[src/rtl/pri_arb_pkg.sv]
// Shared definitions for the registered N-way priority / round-robin arbiter.
// The arbiter top, its rotate encoder and the invariant checker all import this package.
package pri_arb_pkg;

  // Arbitration mode, sampled only when a new winner is chosen.
  localparam logic MODE_FIXED = 1'b0;  // highest index always wins
  localparam logic MODE_RR    = 1'b1;  // search starts at the rotating pointer

  // Controller state: either no grant is active or one requester owns the resource.
  typedef enum logic {
    ST_IDLE  = 1'b0,
    ST_GRANT = 1'b1
  } arb_state_e;

endpackage : pri_arb_pkg

[src/rtl/pri_rotate_enc.sv]
// Combinational descending priority search with wrap-around.
// Searches req from bit 'start' downward, wrapping from 0 to N-1, and returns the
// first set bit. The search order is produced by rotating a doubled request vector
// so that bit 'start' lands on the MSB, then a plain MSB-first priority scan is used.
module pri_rotate_enc
  import pri_arb_pkg::*;
#(
  parameter int N = 8,
  parameter int W = $clog2(N)
) (
  input  logic [N-1:0] req,
  input  logic [W-1:0] start,
  output logic [W-1:0] idx,
  output logic         found
);

  // N as a (W+1)-bit value, used to fold the rotated position back into 0..N-1.
  localparam logic [W:0] N_EXT = (W+1)'(N);
  localparam logic [W:0] ONE_EXT = {{W{1'b0}}, 1'b1};

  logic [N-1:0] rot_s;   // rot_s[j] = req[(j + start + 1) mod N]; rot_s[N-1] = req[start]
  logic [W-1:0] hit_s;   // position of the highest set bit in rot_s
  logic [W:0]   sum_s;   // hit_s + start + 1 before the modulo fold

  // Rotate, scan MSB-first, then map the rotated position back to a requester index.
  always_comb begin
    rot_s = N'({req, req} >> ({1'b0, start} + ONE_EXT));
    found = |rot_s;

    // Ascending loop: the last set bit seen is the highest one, i.e. the winner.
    hit_s = {W{1'b0}};
    for (int j = 0; j < N; j++) begin
      if (rot_s[j]) begin
        hit_s = W'(j);
      end else begin
        hit_s = hit_s;
      end
    end

    // hit_s + start + 1 is at most 2N-1, so one conditional subtraction suffices.
    sum_s = {1'b0, hit_s} + {1'b0, start} + ONE_EXT;
    if (sum_s >= N_EXT) begin
      idx = W'(sum_s - N_EXT);
    end else begin
      idx = sum_s[W-1:0];
    end
  end

endmodule : pri_rotate_enc

[src/rtl/pri_arbiter.sv]
// Registered N-way arbiter with fixed-priority (MSB highest) or round-robin selection.
// A grant is held until the owner acks or withdraws its request; on release the next
// winner is loaded at the same edge with the released requester masked, so there are
// no bubbles while other requesters are waiting.
module pri_arbiter
  import pri_arb_pkg::*;
#(
  parameter int N = 8,
  parameter int W = $clog2(N)
) (
  input  logic         clk,
  input  logic         rst_n,
  input  logic [N-1:0] req,
  input  logic         mode,
  input  logic         ack,
  output logic [N-1:0] gnt,
  output logic [W-1:0] gnt_idx,
  output logic         valid
);

  localparam logic [W-1:0] TOP_IDX    = W'(N - 1);
  localparam logic [N-1:0] ONE_HOT_B0 = {{(N-1){1'b0}}, 1'b1};

  // Pointer that follows a new winner: one below it, wrapping 0 to N-1.
  function automatic logic [W-1:0] next_ptr(input logic [W-1:0] winner);
    logic [W-1:0] res;
    if (winner == {W{1'b0}}) begin
      res = TOP_IDX;
    end else begin
      res = winner - {{(W-1){1'b0}}, 1'b1};
    end
    return res;
  endfunction

  arb_state_e   state_q, state_d;
  logic [W-1:0] ptr_q, ptr_d;
  logic [N-1:0] gnt_q, gnt_d;
  logic [W-1:0] idx_q, idx_d;
  logic         valid_q, valid_d;

  logic         release_s;   // current owner acked or dropped its request
  logic [N-1:0] enc_req_s;   // request vector seen by the encoder
  logic [W-1:0] start_s;     // first index examined by the encoder
  logic [W-1:0] win_idx_s;
  logic         win_found_s;

  // Encoder inputs: the current owner is masked out so a release hands over to someone else.
  always_comb begin
    if (state_q == ST_GRANT) begin
      enc_req_s = req & ~gnt_q;
    end else begin
      enc_req_s = req;
    end

    if (mode == MODE_RR) begin
      start_s = ptr_q;
    end else begin
      start_s = TOP_IDX;
    end

    // Ack and withdrawal together still count as a single release.
    if (state_q == ST_GRANT) begin
      release_s = ack | ~req[idx_q];
    end else begin
      release_s = 1'b0;
    end
  end

  pri_rotate_enc #(
    .N (N),
    .W (W)
  ) u_enc (
    .req   (enc_req_s),
    .start (start_s),
    .idx   (win_idx_s),
    .found (win_found_s)
  );

  // Next-state and next-output logic; defaults hold the current grant.
  always_comb begin
    state_d = state_q;
    ptr_d   = ptr_q;
    gnt_d   = gnt_q;
    idx_d   = idx_q;
    valid_d = valid_q;

    case (state_q)
      ST_IDLE: begin
        if (win_found_s) begin
          state_d = ST_GRANT;
          ptr_d   = next_ptr(win_idx_s);
          gnt_d   = ONE_HOT_B0 << win_idx_s;
          idx_d   = win_idx_s;
          valid_d = 1'b1;
        end else begin
          state_d = ST_IDLE;
          gnt_d   = {N{1'b0}};
          idx_d   = {W{1'b0}};
          valid_d = 1'b0;
        end
      end

      ST_GRANT: begin
        if (!release_s) begin
          // Owner keeps the resource; mode and other requests are ignored.
          state_d = ST_GRANT;
        end else if (win_found_s) begin
          // Back-to-back handover to the next winner.
          state_d = ST_GRANT;
          ptr_d   = next_ptr(win_idx_s);
          gnt_d   = ONE_HOT_B0 << win_idx_s;
          idx_d   = win_idx_s;
          valid_d = 1'b1;
        end else begin
          state_d = ST_IDLE;
          gnt_d   = {N{1'b0}};
          idx_d   = {W{1'b0}};
          valid_d = 1'b0;
        end
      end

      default: begin
        state_d = ST_IDLE;
        ptr_d   = TOP_IDX;
        gnt_d   = {N{1'b0}};
        idx_d   = {W{1'b0}};
        valid_d = 1'b0;
      end
    endcase
  end

  // State and output registers with synchronous active-low reset.
  always_ff @(posedge clk) begin
    if (!rst_n) begin
      state_q <= ST_IDLE;
      ptr_q   <= TOP_IDX;
      gnt_q   <= {N{1'b0}};
      idx_q   <= {W{1'b0}};
      valid_q <= 1'b0;
    end else begin
      state_q <= state_d;
      ptr_q   <= ptr_d;
      gnt_q   <= gnt_d;
      idx_q   <= idx_d;
      valid_q <= valid_d;
    end
  end

  assign gnt     = gnt_q;
  assign gnt_idx = idx_q;
  assign valid   = valid_q;

endmodule : pri_arbiter

[config.mk]
export PLATFORM = ihp-sg13g2
export DESIGN_NAME = pri_arbiter
export DESIGN_NICKNAME = d
export VERILOG_FILES = /design/src/rtl/pri_arb_pkg.sv /design/src/rtl/pri_rotate_enc.sv /design/src/rtl/pri_arbiter.sv
export SDC_FILE = /design/constraint.sdc
export NUM_CORES = 1
export LEC_CHECK = 0
export BUFFER_PORTS_ARGS = -buffer_cell sg13g2_buf_2
export CAP_MARGIN = 0
export CORE_ASPECT_RATIO = 1.25
export CORE_MARGIN = 35
export CORE_UTILIZATION = 43
export CTS_CLUSTER_DIAMETER = 40
export DETAILED_ROUTE_END_ITERATION = 16
export PLACE_DENSITY = 0.67
export SETUP_SLACK_MARGIN = 0.1
export SYNTH_ARGS = -nofsm -noshare
export SYNTH_HDL_FRONTEND = slang
export SYNTH_SLANG_ARGS = --single-unit
[constraint.sdc]
create_clock -name clk -period 1.8 [get_ports clk]
set_clock_uncertainty 0.1 [all_clocks]
set_input_delay 0.18 -clock clk [delete_from_list [all_inputs] [get_ports clk]]
set_output_delay 0.18 -clock clk [all_outputs]
set_load 0.01 [all_outputs]
**Yosys cells after proc, flatten, opt, wreduce, memory -nomap -nowiden**

Index checks and enable logic that the tools add are counted.

- Reduce and logical (&&, ||, !) cells: 2
- $lt $le $gt $ge: 2
- Equal/unequal tests: 1
- Bitwise gates (word level): 5
- Add/subtract/negate cells: 5
- Shift operators: 2
- Muxes and demuxes: 28

Operators with widths:

| kind | number |
|---|---|
| 2-to-1 mux 3 bit | 11 |
| 2-to-1 mux 8 bit | 3 |
| case mux 8 bit (2 select lines) | 1 |
| >> shifter 16 x 4 -> 8 bit | 1 |
| case mux 3 bit (2 select lines) | 2 |
| bitwise AND 8 bit | 1 |
| inverter 8 bit | 1 |
| OR reduction 8 bit | 1 |
| << shifter 1 x 3 -> 8 bit, first input constant | 1 |
| 2-to-1 mux 1 bit | 6 |
| subtractor 3 x 1 -> 3 bit, second input constant | 2 |
| adder 3 x 1 -> 4 bit, second input constant | 1 |
| adder 3 x 3 -> 4 bit | 1 |
| adder 4 x 1 -> 4 bit, second input constant | 1 |
| >= comparator 4 bit, second input constant | 1 |
| < comparator 3 x 4 -> 1 bit, second input constant | 1 |
| 2-to-1 mux 2 bit | 2 |
| case mux 1 bit (2 select lines) | 2 |
| binary-select mux 1 bit (select 3 bit) | 1 |
| zero test 3 bit | 1 |
| != test 2 x 1 -> 1 bit, second input constant | 1 |
| inverter 1 bit | 2 |
| bitwise OR 1 bit | 1 |

- Logic and storage cells: 50
- Output and inout port bits: 12
- Register bits after elaboration: 16

**Logic depth before layout (Yosys ltp)**

Gate-level depths: netlist (run 1).

- Word-level depth: 20
- Depth in mapped cells: 14
- Mapped depth without buffers: 10

**Modules after synthesis**

A second synthesis (run 1) with hierarchy kept.

- Cell total of the unflattened synthesis: 187
- Area, all modules: 2855.8 um^2

By module, submodules not included:

| module | area an instance (um^2) | cells an instance | instances |
|---|---|---|---|
| pri_arbiter | 1734.6 | 110 | 1 |
| pri_rotate_enc | 1121.3 | 77 | 1 |

**Least setup slack after synthesis (run 1)**

OpenSTA, ideal clock, no wires.

- Kind: register to register
- Start: register ptr_q[0]
- End: register gnt_q[1], in the netlist gnt[1]
- Slack: -0.206 ns
- Library setup time: 0.117 ns
- Arrival: 1.789 ns
- Period minus slack after synthesis: 2.006 ns
- Buffers on the path: 3
- Stages on the path, launching flop included: 14
- Path through: dfrbpq_1 -> buf_8 -> or2_2 -> buf_8 -> nor3_2 -> or4_1 -> buf_4 -> or2_2 -> nor3_2 -> or2_2 -> xnor2_1 -> mux2_2 -> nor2_1 -> a21o_1

- Longest elaborated chain between the ends: 18
- Elaborated cells between the ends (all ways): 20
- Those cells by class: 4 x add/sub; 1 x order compare; 2 x shift; 12 x mux; 1 x reduce/logical

RTL lines:

| element | RTL line | source |
|---|---|---|
| start, declared | pri_arbiter.sv:36 | `logic [W-1:0] ptr_q, ptr_d;` |
| start signal, assigned | pri_arbiter.sv:142 | `ptr_q <= ptr_d;` |
| 2-to-1 mux 3 bit (*) | pri_arbiter.sv:55 | `if (mode == MODE_RR) begin` |
| adder 3 x 1 -> 4 bit | pri_rotate_enc.sv:27 | `rot_s = N'({req, req} >> ({1'b0, start} + ONE_EXT));` |
| >> shifter 16 x 4 -> 8 bit | pri_rotate_enc.sv:27 |  |
| 2-to-1 mux 1 bit | pri_rotate_enc.sv:33 | `if (rot_s[j]) begin` |
| 2-to-1 mux 2 bit (2 in a row) | pri_rotate_enc.sv:33 |  |
| 2-to-1 mux 3 bit (4 in a row) | pri_rotate_enc.sv:33 |  |
| adder 3 x 3 -> 4 bit | pri_rotate_enc.sv:41 | `sum_s = {1'b0, hit_s} + {1'b0, start} + ONE_EXT;` |
| adder 4 x 1 -> 4 bit | pri_rotate_enc.sv:41 |  |
| >= comparator 4 bit / subtractor 3 x 1 -> 3 bit (equally long branches) | pri_rotate_enc.sv:42, pri_rotate_enc.sv:43 |  |
| 2-to-1 mux 3 bit | pri_rotate_enc.sv:42 | `if (sum_s >= N_EXT) begin` |
| << shifter 1 x 3 -> 8 bit | pri_arbiter.sv:92, pri_arbiter.sv:111 |  |
| 2-to-1 mux 8 bit (*) | pri_arbiter.sv:89, pri_arbiter.sv:107 |  |
| 2-to-1 mux 8 bit | pri_arbiter.sv:104 | `if (!release_s) begin` |
| case mux 8 bit (2 select lines) (*) | pri_arbiter.sv:87 | `case (state_q)` |
| end signal, assigned | pri_arbiter.sv:137 | `gnt_q <= {N{1'b0}};` |
| end signal, assigned | pri_arbiter.sv:143 | `gnt_q <= gnt_d;` |
| end, declared | pri_arbiter.sv:37 | `logic [N-1:0] gnt_q, gnt_d;` |

Every way passes the cells marked *; elsewhere a longest branch is shown, timed or not. The select of a mux whose other input is x is not followed.
A chain may end at the register's enable or synchronous reset.

**Worst setup path after layout (run 1)**

- Start: register state_q
- End: register gnt_q[3], in the netlist gnt[3]

- Longest elaborated chain between the ends: 17
- Elaborated cells between the ends (all ways): 22
- Those cells by class: 3 x add/sub; 1 x order compare; 1 x eq/ne; 2 x shift; 13 x mux; 1 x bitwise; 1 x reduce/logical

RTL lines:

| element | RTL line | source |
|---|---|---|
| start, declared | pri_arbiter.sv:35 | `arb_state_e state_q, state_d;` |
| start signal, assigned | pri_arbiter.sv:141 | `state_q <= state_d;` |
| 2-to-1 mux 8 bit | pri_arbiter.sv:49 | `if (state_q == ST_GRANT) begin` |
| >> shifter 16 x 4 -> 8 bit | pri_rotate_enc.sv:27 |  |
| 2-to-1 mux 1 bit | pri_rotate_enc.sv:33 |  |
| 2-to-1 mux 2 bit (2 in a row) | pri_rotate_enc.sv:33 |  |
| 2-to-1 mux 3 bit (4 in a row) | pri_rotate_enc.sv:33 |  |
| adder 3 x 3 -> 4 bit | pri_rotate_enc.sv:41 |  |
| adder 4 x 1 -> 4 bit | pri_rotate_enc.sv:41 |  |
| >= comparator 4 bit / subtractor 3 x 1 -> 3 bit (equally long branches) | pri_rotate_enc.sv:42, pri_rotate_enc.sv:43 |  |
| 2-to-1 mux 3 bit | pri_rotate_enc.sv:42 |  |
| << shifter 1 x 3 -> 8 bit | pri_arbiter.sv:92, pri_arbiter.sv:111 |  |
| 2-to-1 mux 8 bit | pri_arbiter.sv:89, pri_arbiter.sv:107 |  |
| 2-to-1 mux 8 bit | pri_arbiter.sv:104 |  |
| case mux 8 bit (2 select lines) | pri_arbiter.sv:87 |  |

Several ways; a longest one is shown, not always the timed one. The select of a mux whose other input is x is not followed.

==> metrics, run 1 <==
failing checks=negative setup slack; TritonCTS sink count=16; VDD IR-drop max=0.00659 V; DP Worst Slack=-331 ps; most frequent cells in the layout=buf_1 (89), buf_2 (34), nor3_1 (18); latest clock arrival within the worst-skew pair=180 ps; total grt overflow=0; crit path launch type=register; relative slew slack=0.904; Mapped Area=0.00291 sq mm; Starting Density=0.456; Arr. time, crit path=2050 ps; #FFs+latches synth=16; Iter 0 DRT Violations=153; clk slew on worst S/H paths=40 ps; power density cells=529 mW/mm^2; fin. max-slew vios=0; CP Capture Type=register; Synth Instances=207; Core Footprint=0.00638 sq mm; # setup viols final=16; critical path class=reg -> reg; RSZ-0062 raised after global routing=yes; area grow syn2layout=41.7%; number of antenna repair diodes=0; Critical Path RT=1760 ps; most common cell after layout, fill and taps aside=buf_1; htree depth=2; Via-to-Cell Ratio=5.93; number of port buffers=23; Rows=23; fin cells=346; setup ws final=-287 ps; share of cells above drive strength 1=0.269; Tap Count=0; DPL Wire Length=6320 um; Avg Cell Area, Syn=14.1 sq um; Max FO, Critical Path=6; DRC Markers=0; top achievable clock speed=0.479 GHz; total CTS buffers=5; worst min path class=in -> reg; initial antenna violation count=0; synthesis warning total=1; Die H=162 um; clock tree buffer depth=2; final period utilization=1.16; worst slew pin tran=242 ps; status=complete, but fails checks; CTS Hold Bufs=0; Crit path buffers/inverters=2; register area share after synthesis=0.269; max-fanout violation count=0; minimum clock period=2090 ps; Max Cap Viol=0; routability congestion estimate from global placement=0.496; Die X=144 um; wire per inst=22.9 um; ANT nets after route=0; # nets final=360; drt first pass iters=4; first-pass GRT wire length=12200 um; vias in the first global route=1995; die area=0.0233 sq mm; Ports=24; critical path's slowest cell=and4_2; slowest cell delay on critical path=250 ps; placed cell count=316; setup TNS=-3170 ps; CTS tree=done; CTS root buf=buf_4; largest net degree at the start of global routing=9; total number of vias=2053; leakage=160 nW; worst path cell trace=buf_8, and2_2, nor3_1, nor4_2, nand4_1, mux2_2, and2_1, a221oi_1, and4_2, buf_2, a21o_1; Synth cell types=35; largest delay contributor family on the critical path=simple AND/OR/NAND/NOR gates; final hold vios=0; DRT Wirelength=7930 um; GRT Total Usage=0.0455
==> cell families after synthesis <==
family / share of synthesized area
buffers and inverters: 0.0928
muxes: 0.0523
other: 0.00249
and+or+nand+nor: 0.384
AOI/OAI and AO/OA: 0.179
xor gates and xnor gates: 0.0199
DFF: 0.269
==> worst register-to-register path, stage by stage, from the launching register on <==
cell	delay, ps
dfrbpq_2	230
buf_8	100
and2_2	120
nor3_1	60
nor4_2	230
nand4_1	210
mux2_2	220
and2_1	100
a221oi_1	130
and4_2	250
buf_2	110
a21o_1	100
==> where the power goes <==
| group | internal, W | switching (W) |
|---|---|---|
| logic | 0.000668 | 0.000662 |
| clock network | 0.000102 | 0.0000814 |
| registers | 0.000608 | 0.0000643 |
==> flip-flops by register name, indices dropped and copies added (netlist names) <==
| signal | count |
|---|---|
| state_q | 1 |
| gnt | 8 |
| gnt_idx | 3 |
| valid | 1 |
| ptr_q | 3 |
==> synthesized netlist by cell type, drive strengths merged <==
master	instances	share of area
a21o	8	0.035
a21oi	15	0.050
a221oi	11	0.055
a22oi	2	0.0075
and2	14	0.044
and4	2	0.010
buf	10	0.067
dfrbpq	16	0.27
inv	14	0.026
mux2	4	0.026
mux4	2	0.026
nand2	18	0.047
nand2b	6	0.019
nand3	1	0.0031
nand3b	2	0.0087
nand4	3	0.011
nor2	11	0.027
nor2b	4	0.014
nor3	26	0.091
nor4	12	0.060
o21ai	10	0.031
or2	5	0.018
or4	6	0.032
tiehi	1	0.0025
xnor2	4	0.020
==> path summary, 6_finish.rpt <==
| path | endpoint | from | cells past startpoint | slack [ps] |
|---|---|---|---|---|
| worst max-delay path | gnt[3]$_SDFFE_PN0P_ | state_q$_SDFF_PN0_ | 11 | -290 |
| worst min-delay path | ptr_q[0]$_SDFFE_PN1P_ | rst_n | 2 | 90 |
| worst max register to register | gnt[3]$_SDFFE_PN0P_ | state_q$_SDFF_PN0_ | 11 | -290 |
| worst min register to register | valid$_SDFFE_PN0P_ | valid$_SDFFE_PN0P_ | 2 | 200 |
==> area by class of cell <==
cell class | count | area, sq um
clock buffer | 5 | 72.6
timing repair buffer | 129 | 1090
tie | 16 | 116
multi-input combinational | 166 | 1990
sequential | 16 | 789
inverter | 14 | 76.2
fill | 366 | 2260
==> layer usage <==
metal	part of all wire	track usage	routed length, um
Metal5	0	0	0
Metal3	0.42	0.0723	3340
Metal2	0.50	0.114	3980
Metal4	0.078	0	617
==> stage by stage <==
step	power, W	util	instance area [sq um]	hold slack, ps
floorplan	0.00146	-	3030	144
global placement	0.00182	0.574	3670	184
detailed placement	0.00183	0.574	3670	194
CTS	0.00210	0.618	3940	81.8
global route	0.00234	0.646	4130	83.7
finish	0.00219	0.646	4130	88.1
==> what timing repair did <==
action,4_1_cts,5_1_grt
pin swaps,8,7
setup buffers,17,8
setup endpoints to repair,16,16
gates resized for setup,15,19
Note: power is estimated with default switching activity, not from simulation.
==> inputs of run 2 (changes only) <==
--- a/constraint.sdc
+++ b/constraint.sdc
@@ -4,2 +4,2 @@
 set_output_delay 0.18 -clock clk [all_outputs]
-set_load 0.01 [all_outputs]
+set_load 0.02 [all_outputs]
==> run 2 against run 1 <==
  * The flow still finishes with violations (negative setup slack)
  * Non-clock buffer count grew 9
  * Final area is 3.3% higher
  * Sequential share of layout area is 0.62 points lower
  * Via count grew 2.9%
  * Cell count increased by 2.6%
  * Combinational power is 9% higher
  * Worst hold slack worse by 2.9 ps
  * Critical path type unchanged
==> metrics, run 2 (synthesized netlist as in run 1, its figures left out) <==
status=complete, but fails checks; failing checks=negative setup slack; number of antenna repair diodes=0; critical path class=reg -> reg; Via-to-Cell Ratio=5.95; Starting Density=0.456; share of cells above drive strength 1=0.279; worst reg-to-reg setup slack=-260 ps; first-pass GRT wire length=12100 um; total number of vias=2112; top achievable clock speed=0.485 GHz; worst slew pin tran=282 ps; drt first pass iters=5; DRC Markers=0; worst r2r dst=gnt[5]$_SDFFE_PN0P_; total grt overflow=0; CP Capture Type=register; DP Worst Slack=-303 ps; R2R cell count=14; total CTS buffers=5; final design utilization=0.668; fin cells=355; # nets final=369; RSZ-0062 raised after global routing=yes; switch share=0.373; VDD IR-drop max=0.00585 V; Critical Path RT=1770 ps; htree depth=2; Crit path buffers/inverters=4; footprint of the multi-input gates=0.00200 sq mm; Critical Path Sink=gnt[5]$_SDFFE_PN0P_; worst min path class=in -> reg; most frequent cells in the layout=buf_1 (91), buf_2 (37), tiehi (16); Comb power frac=0.630; CTS root buf=buf_4; latest clock arrival within the worst-skew pair=190 ps; Die X=144 um; Rows=23; placed cell count=316; ANT nets after route=0; clock tree buffer depth=2; clock share of power=0.081; Max FO, Critical Path=8; Tap Count=0; area grow syn2layout=46.5%; hold_ws=85.2 ps; Ports=24; Switch Pwr=0.000861 W; Arr. time, crit path=2030 ps; largest net degree at the start of global routing=9; most common cell after layout, fill and taps aside=buf_1; worst path cell trace=nand3b_1, buf_4, buf_1, nor3_1, nor4_2, nand4_1, mux2_2, buf_1, and4_1, a221oi_1, and4_1, buf_8, nor3_2, a21o_1; Levels on crit path=14; max reg flops=8; die area=0.0233 sq mm; crit path launch type=register; DPL Wire Length=6270 um; Core Footprint=0.00638 sq mm; routability congestion estimate from global placement=0.493; FF/Latch Area=789 sq um; number of port buffers=23; TritonCTS sink count=16; Iter 0 DRT Violations=132; Die H=162 um; vias in the first global route=1914; final period utilization=1.15; largest delay contributor family on the critical path=simple AND/OR/NAND/NOR gates; slowest cell delay on critical path=230 ps; fin. max-slew vios=0; minimum clock period=2060 ps; # setup viols final=15; DRT Wirelength=8190 um; setup TNS=-3020 ps; initial antenna violation count=0; CTS tree=done; final hold vios=0; critical path's slowest cell=nor4_2; power density cells=542 mW/mm^2; max-fanout violation count=0; Max Cap Viol=0; Fillers=341; part of the power in registers=0.289; R2R Path Start=ptr_q[1]$_SDFFE_PN1P_; P_int=0.00145 W; clk slew on worst S/H paths=40 ps; crit path launch=ptr_q[1]$_SDFFE_PN1P_; setup ws final=-264 ps; leakage=156 nW; GRT Total Usage=0.0455; relative slew slack=0.888; wire per inst=23.1 um
-- run 2: changes by cell type in the layout (fill, tap and decap cells not counted), sizes merged --
| cell | before | now |
|---|---|---|
| buf | 134 | 143 |
-- run 2: layout make-up --
class / count / area share
tie cells: 16 / 0.0272
multi-input cells: 166 / 0.468
repair buffers: 138 / 0.285
flip-flops and latches: 16 / 0.185
clock buffers: 5 / 0.0170
inverters: 14 / 0.0179
-- run 2: power groups by stage --
stage	combinational, W	clock, W	sequential (W)
floorplan	0.000801	0	0.000684
global placement	0.00119	0	0.000669
detailed placement	0.00119	0	0.000670
CTS	0.00127	0.000191	0.000669
global route	0.00157	0.000204	0.000678
finish	0.00145	0.000187	0.000669
-- run 2: per-stage QoR --
| step | instance area (sq um) | power (W) |
|---|---|---|
| final | 4270 | 0.00231 |
| after global placement | 3670 | 0.00185 |
| after CTS | 4010 | 0.00213 |
| after detailed placement | 3670 | 0.00186 |
| after global routing | 4270 | 0.00245 |
| after floorplan | 3030 | 0.00149 |
-- run 2: timing repair --
action	in CTS	in global routing
pin swaps	15	18
gates resized for setup	23	15
setup buffers	13	21
endpoints found under the hold margin	0	0
setup endpoints to repair	15	16
hold buffers	0	0
-- run 2: worst min-delay path by stage --
| stage | slack, ps | endpoint | cells after the start | from |
|---|---|---|---|---|
| after global routing | 90 | ptr_q[1]$_SDFFE_PN1P_ | 2 | rst_n |
| after global placement | 180 | valid$_SDFFE_PN0P_ | 2 | valid$_SDFFE_PN0P_ |
| after CTS | 80 | ptr_q[0]$_SDFFE_PN1P_ | 2 | rst_n |
| final | 90 | ptr_q[0]$_SDFFE_PN1P_ | 2 | rst_n |
| after floorplan | 140 | ptr_q[0]$_SDFFE_PN1P_ | 1 | rst_n |
| after detailed placement | 190 | valid$_SDFFE_PN0P_ | 2 | valid$_SDFFE_PN0P_ |
-- run 2: per-layer routing --
layer / global-route usage / wire length (um)
Metal4: 0.000767 / 502
Metal2: 0.117 / 4310
Metal5: 0 / 0
Metal3: 0.0692 / 3380
-- run 2: worst reg2reg max path, stage by stage (launching register included) --
cell and delay, ps:
dfrbpq_2 220, nand3b_1 90, buf_4 120, buf_1 70, nor3_1 40, nor4_2 230
nand4_1 190, mux2_2 220, buf_1 80, and4_1 80, a221oi_1 80, and4_1 190
buf_8 100, nor3_2 40, a21o_1 100
==> inputs of run 3 (changes only) <==
ABC_CLOCK_PERIOD_IN_PS = 1800   (was not set)
BUFFER_PORTS_ARGS = -buffer_cell sg13g2_buf_1   (was -buffer_cell sg13g2_buf_2)
==> run 3 against run 2 <==
  * The run still ends with negative setup slack unresolved
  * Total power increased by 0.30%
  * Non-clock buffer count fell by 7
  * Register-to-register slack got worse by 90 ps
  * Global-route usage rose by 0.15 points
  * Sequential share of layout area up 0.57 points
  * Cell count fell by 2.0%
  * Clock power grew 3%
  * Critical path depth unchanged
  * Sequential power grew 0.6%
  * Core utilization decreased by 2.0 points
  * Routed wire length is 3.3% higher
  * Critical path type unchanged
  * Highest routed layer unchanged
==> metrics, run 3 (synthesized netlist as in run 1, its figures left out) <==
minimum clock period=2150 ps; relative slew slack=0.890; most frequent cells in the layout=buf_1 (112), tiehi (16), inv_1 (14), nor3_1 (14), nand2_1 (14); Switch Pwr=0.000881 W; vias in the first global route=1971; fin. max-slew vios=0; part of the power in registers=0.290; wl on Metal2=4480 um; # setup viols final=14; Die X=144 um; Comb power frac=0.626; failing checks=negative setup slack; max-fanout violation count=0; switch share=0.380; number of antenna repair diodes=0; Iter 0 DRT Violations=293; die area=0.0233 sq mm; R2R Path Start=ptr_q[1]$_SDFFE_PN1P_; Arr. time, crit path=2130 ps; leakage=159 nW; max reg flops=8; largest net degree at the start of global routing=9; hold endpoint=gnt_idx[2]$_SDFFE_PN0P_; GRT Total Usage=0.0471; DPL Wire Length=6200 um; number of port buffers=23; Starting Density=0.456; drt first pass iters=4; total grt overflow=0; Via-to-Cell Ratio=5.94; Ports=24; power density cells=560 mW/mm^2; htree depth=2; final period utilization=1.20; Die H=162 um; Max Cap Viol=0; Tap Count=0; ANT nets after route=0; worst reg-to-reg setup slack=-350 ps; Hold Startpoint=ack; routability congestion estimate from global placement=0.487; latest clock arrival within the worst-skew pair=190 ps; Core Footprint=0.00638 sq mm; clk slew on worst S/H paths=40 ps; initial antenna violation count=0; wire per inst=24.3 um; Max FO, Critical Path=6; total CTS buffers=5; crit path launch type=register; hold_ws=113 ps; worst r2r dst=gnt[2]$_SDFFE_PN0P_; RSZ-0062 raised after global routing=yes; DRC Markers=0; critical path class=reg -> reg; area grow syn2layout=42.1%; setup ws final=-351 ps; DP Worst Slack=-348 ps; fin area=0.00414 sq mm; CTS tree=done; Design Power=0.00232 W; final design utilization=0.648; clock tree buffer depth=2; WL Metal4=683 um; CTS Hold Bufs=0; share of cells above drive strength 1=0.216; CTS root buf=buf_4; most common cell after layout, fill and taps aside=buf_1; total number of vias=2068; final hold vios=0; hold path depth=4; clock share of power=0.083; R2R cell count=14; placed cell area=0.00361 sq mm; Metal3 wire length=3290 um; Critical Path RT=1780 ps; CP Capture Type=register; first-pass GRT wire length=12400 um; P_int=0.00144 W; Rows=23; top achievable clock speed=0.465 GHz; VDD IR-drop max=0.00635 V; # nets final=362; status=complete, but fails checks; TritonCTS sink count=16; worst slew pin tran=275 ps; DRT Wirelength=8460 um; worst min path class=in -> reg
[run 3: changes by cell type in the layout (fill, tap and decap cells not counted), moves of 2 or more]
| cell | delta |
|---|---|
| buf_4 | -2 |
| buf_8 | -2 |
| buf_1 | +21 |
| buf_2 | -24 |
| nor3_1 | +2 |
| nor3_2 | -2 |
[run 3: per-stage QoR]
stage	std cells	setup TNS, ps
6_report	348	-4090
5_1_grt	348	-5600
4_1_cts	338	-2430
3_5_place_dp	317	-4020
3_3_place_gp	317	-3460
2_1_floorplan	222	-914
[run 3: how the worst max path moves through the flow]
stage	from	to	slack (ps)
global placement	mode	gnt[2]$_SDFFE_PN0P_	-290
detailed placement	mode	gnt[2]$_SDFFE_PN0P_	-350
global route	ptr_q[1]$_SDFFE_PN1P_	gnt[2]$_SDFFE_PN0P_	-450
floorplan	ptr_q[0]$_SDFFE_PN1P_	gnt[5]$_SDFFE_PN0P_	-160
CTS	ptr_q[1]$_SDFFE_PN1P_	gnt[2]$_SDFFE_PN0P_	-210
finish	ptr_q[1]$_SDFFE_PN1P_	gnt[2]$_SDFFE_PN0P_	-350
[run 3: worst max-delay path: stages (launching register included)]
cell and delay [ps]:
dfrbpq_2 220, or2_2 190, buf_1 110, nor4_1 210
nor4_2 110, buf_1 90, a21oi_1 80, a221oi_1 120
buf_1 100, a21o_1 120, a221oi_1 140, and4_2 230
buf_2 110, nand3_1 70, nand2_1 40
[run 3: cell type report]
type	count	area [sq um]
fill	357	2250
multi-input combinational	166	2010
timing repair buffer	131	1070
sequential	16	789
tie	16	116
inverter	14	76.2
clock buffer	5	72.6
[run 3: power groups by stage]
stage,clock [W],combinational (W),sequential (W)
after global routing,0.000205,0.00156,0.000683
after global placement,0,0.00117,0.000669
final,0.000193,0.00145,0.000673
after CTS,0.000189,0.00127,0.000670
after floorplan,0,0.000801,0.000684
after detailed placement,0,0.00117,0.000671
[run 3: layer usage]
layer | vias to the layer above | share of wire | track usage
Metal1 | 1045 | - | -
Metal2 | 908 | 0.53 | 0.124
Metal3 | 115 | 0.39 | 0.0687
Metal4 | 0 | 0.081 | 0.000575
Metal5 | - | 0 | 0
[run 3: repair_timing]
action,CTS,global route
setup endpoints to repair,16,16
resized for setup,25,18
setup buffers,16,10
pin swaps,21,7
endpoints found under the hold margin,0,0
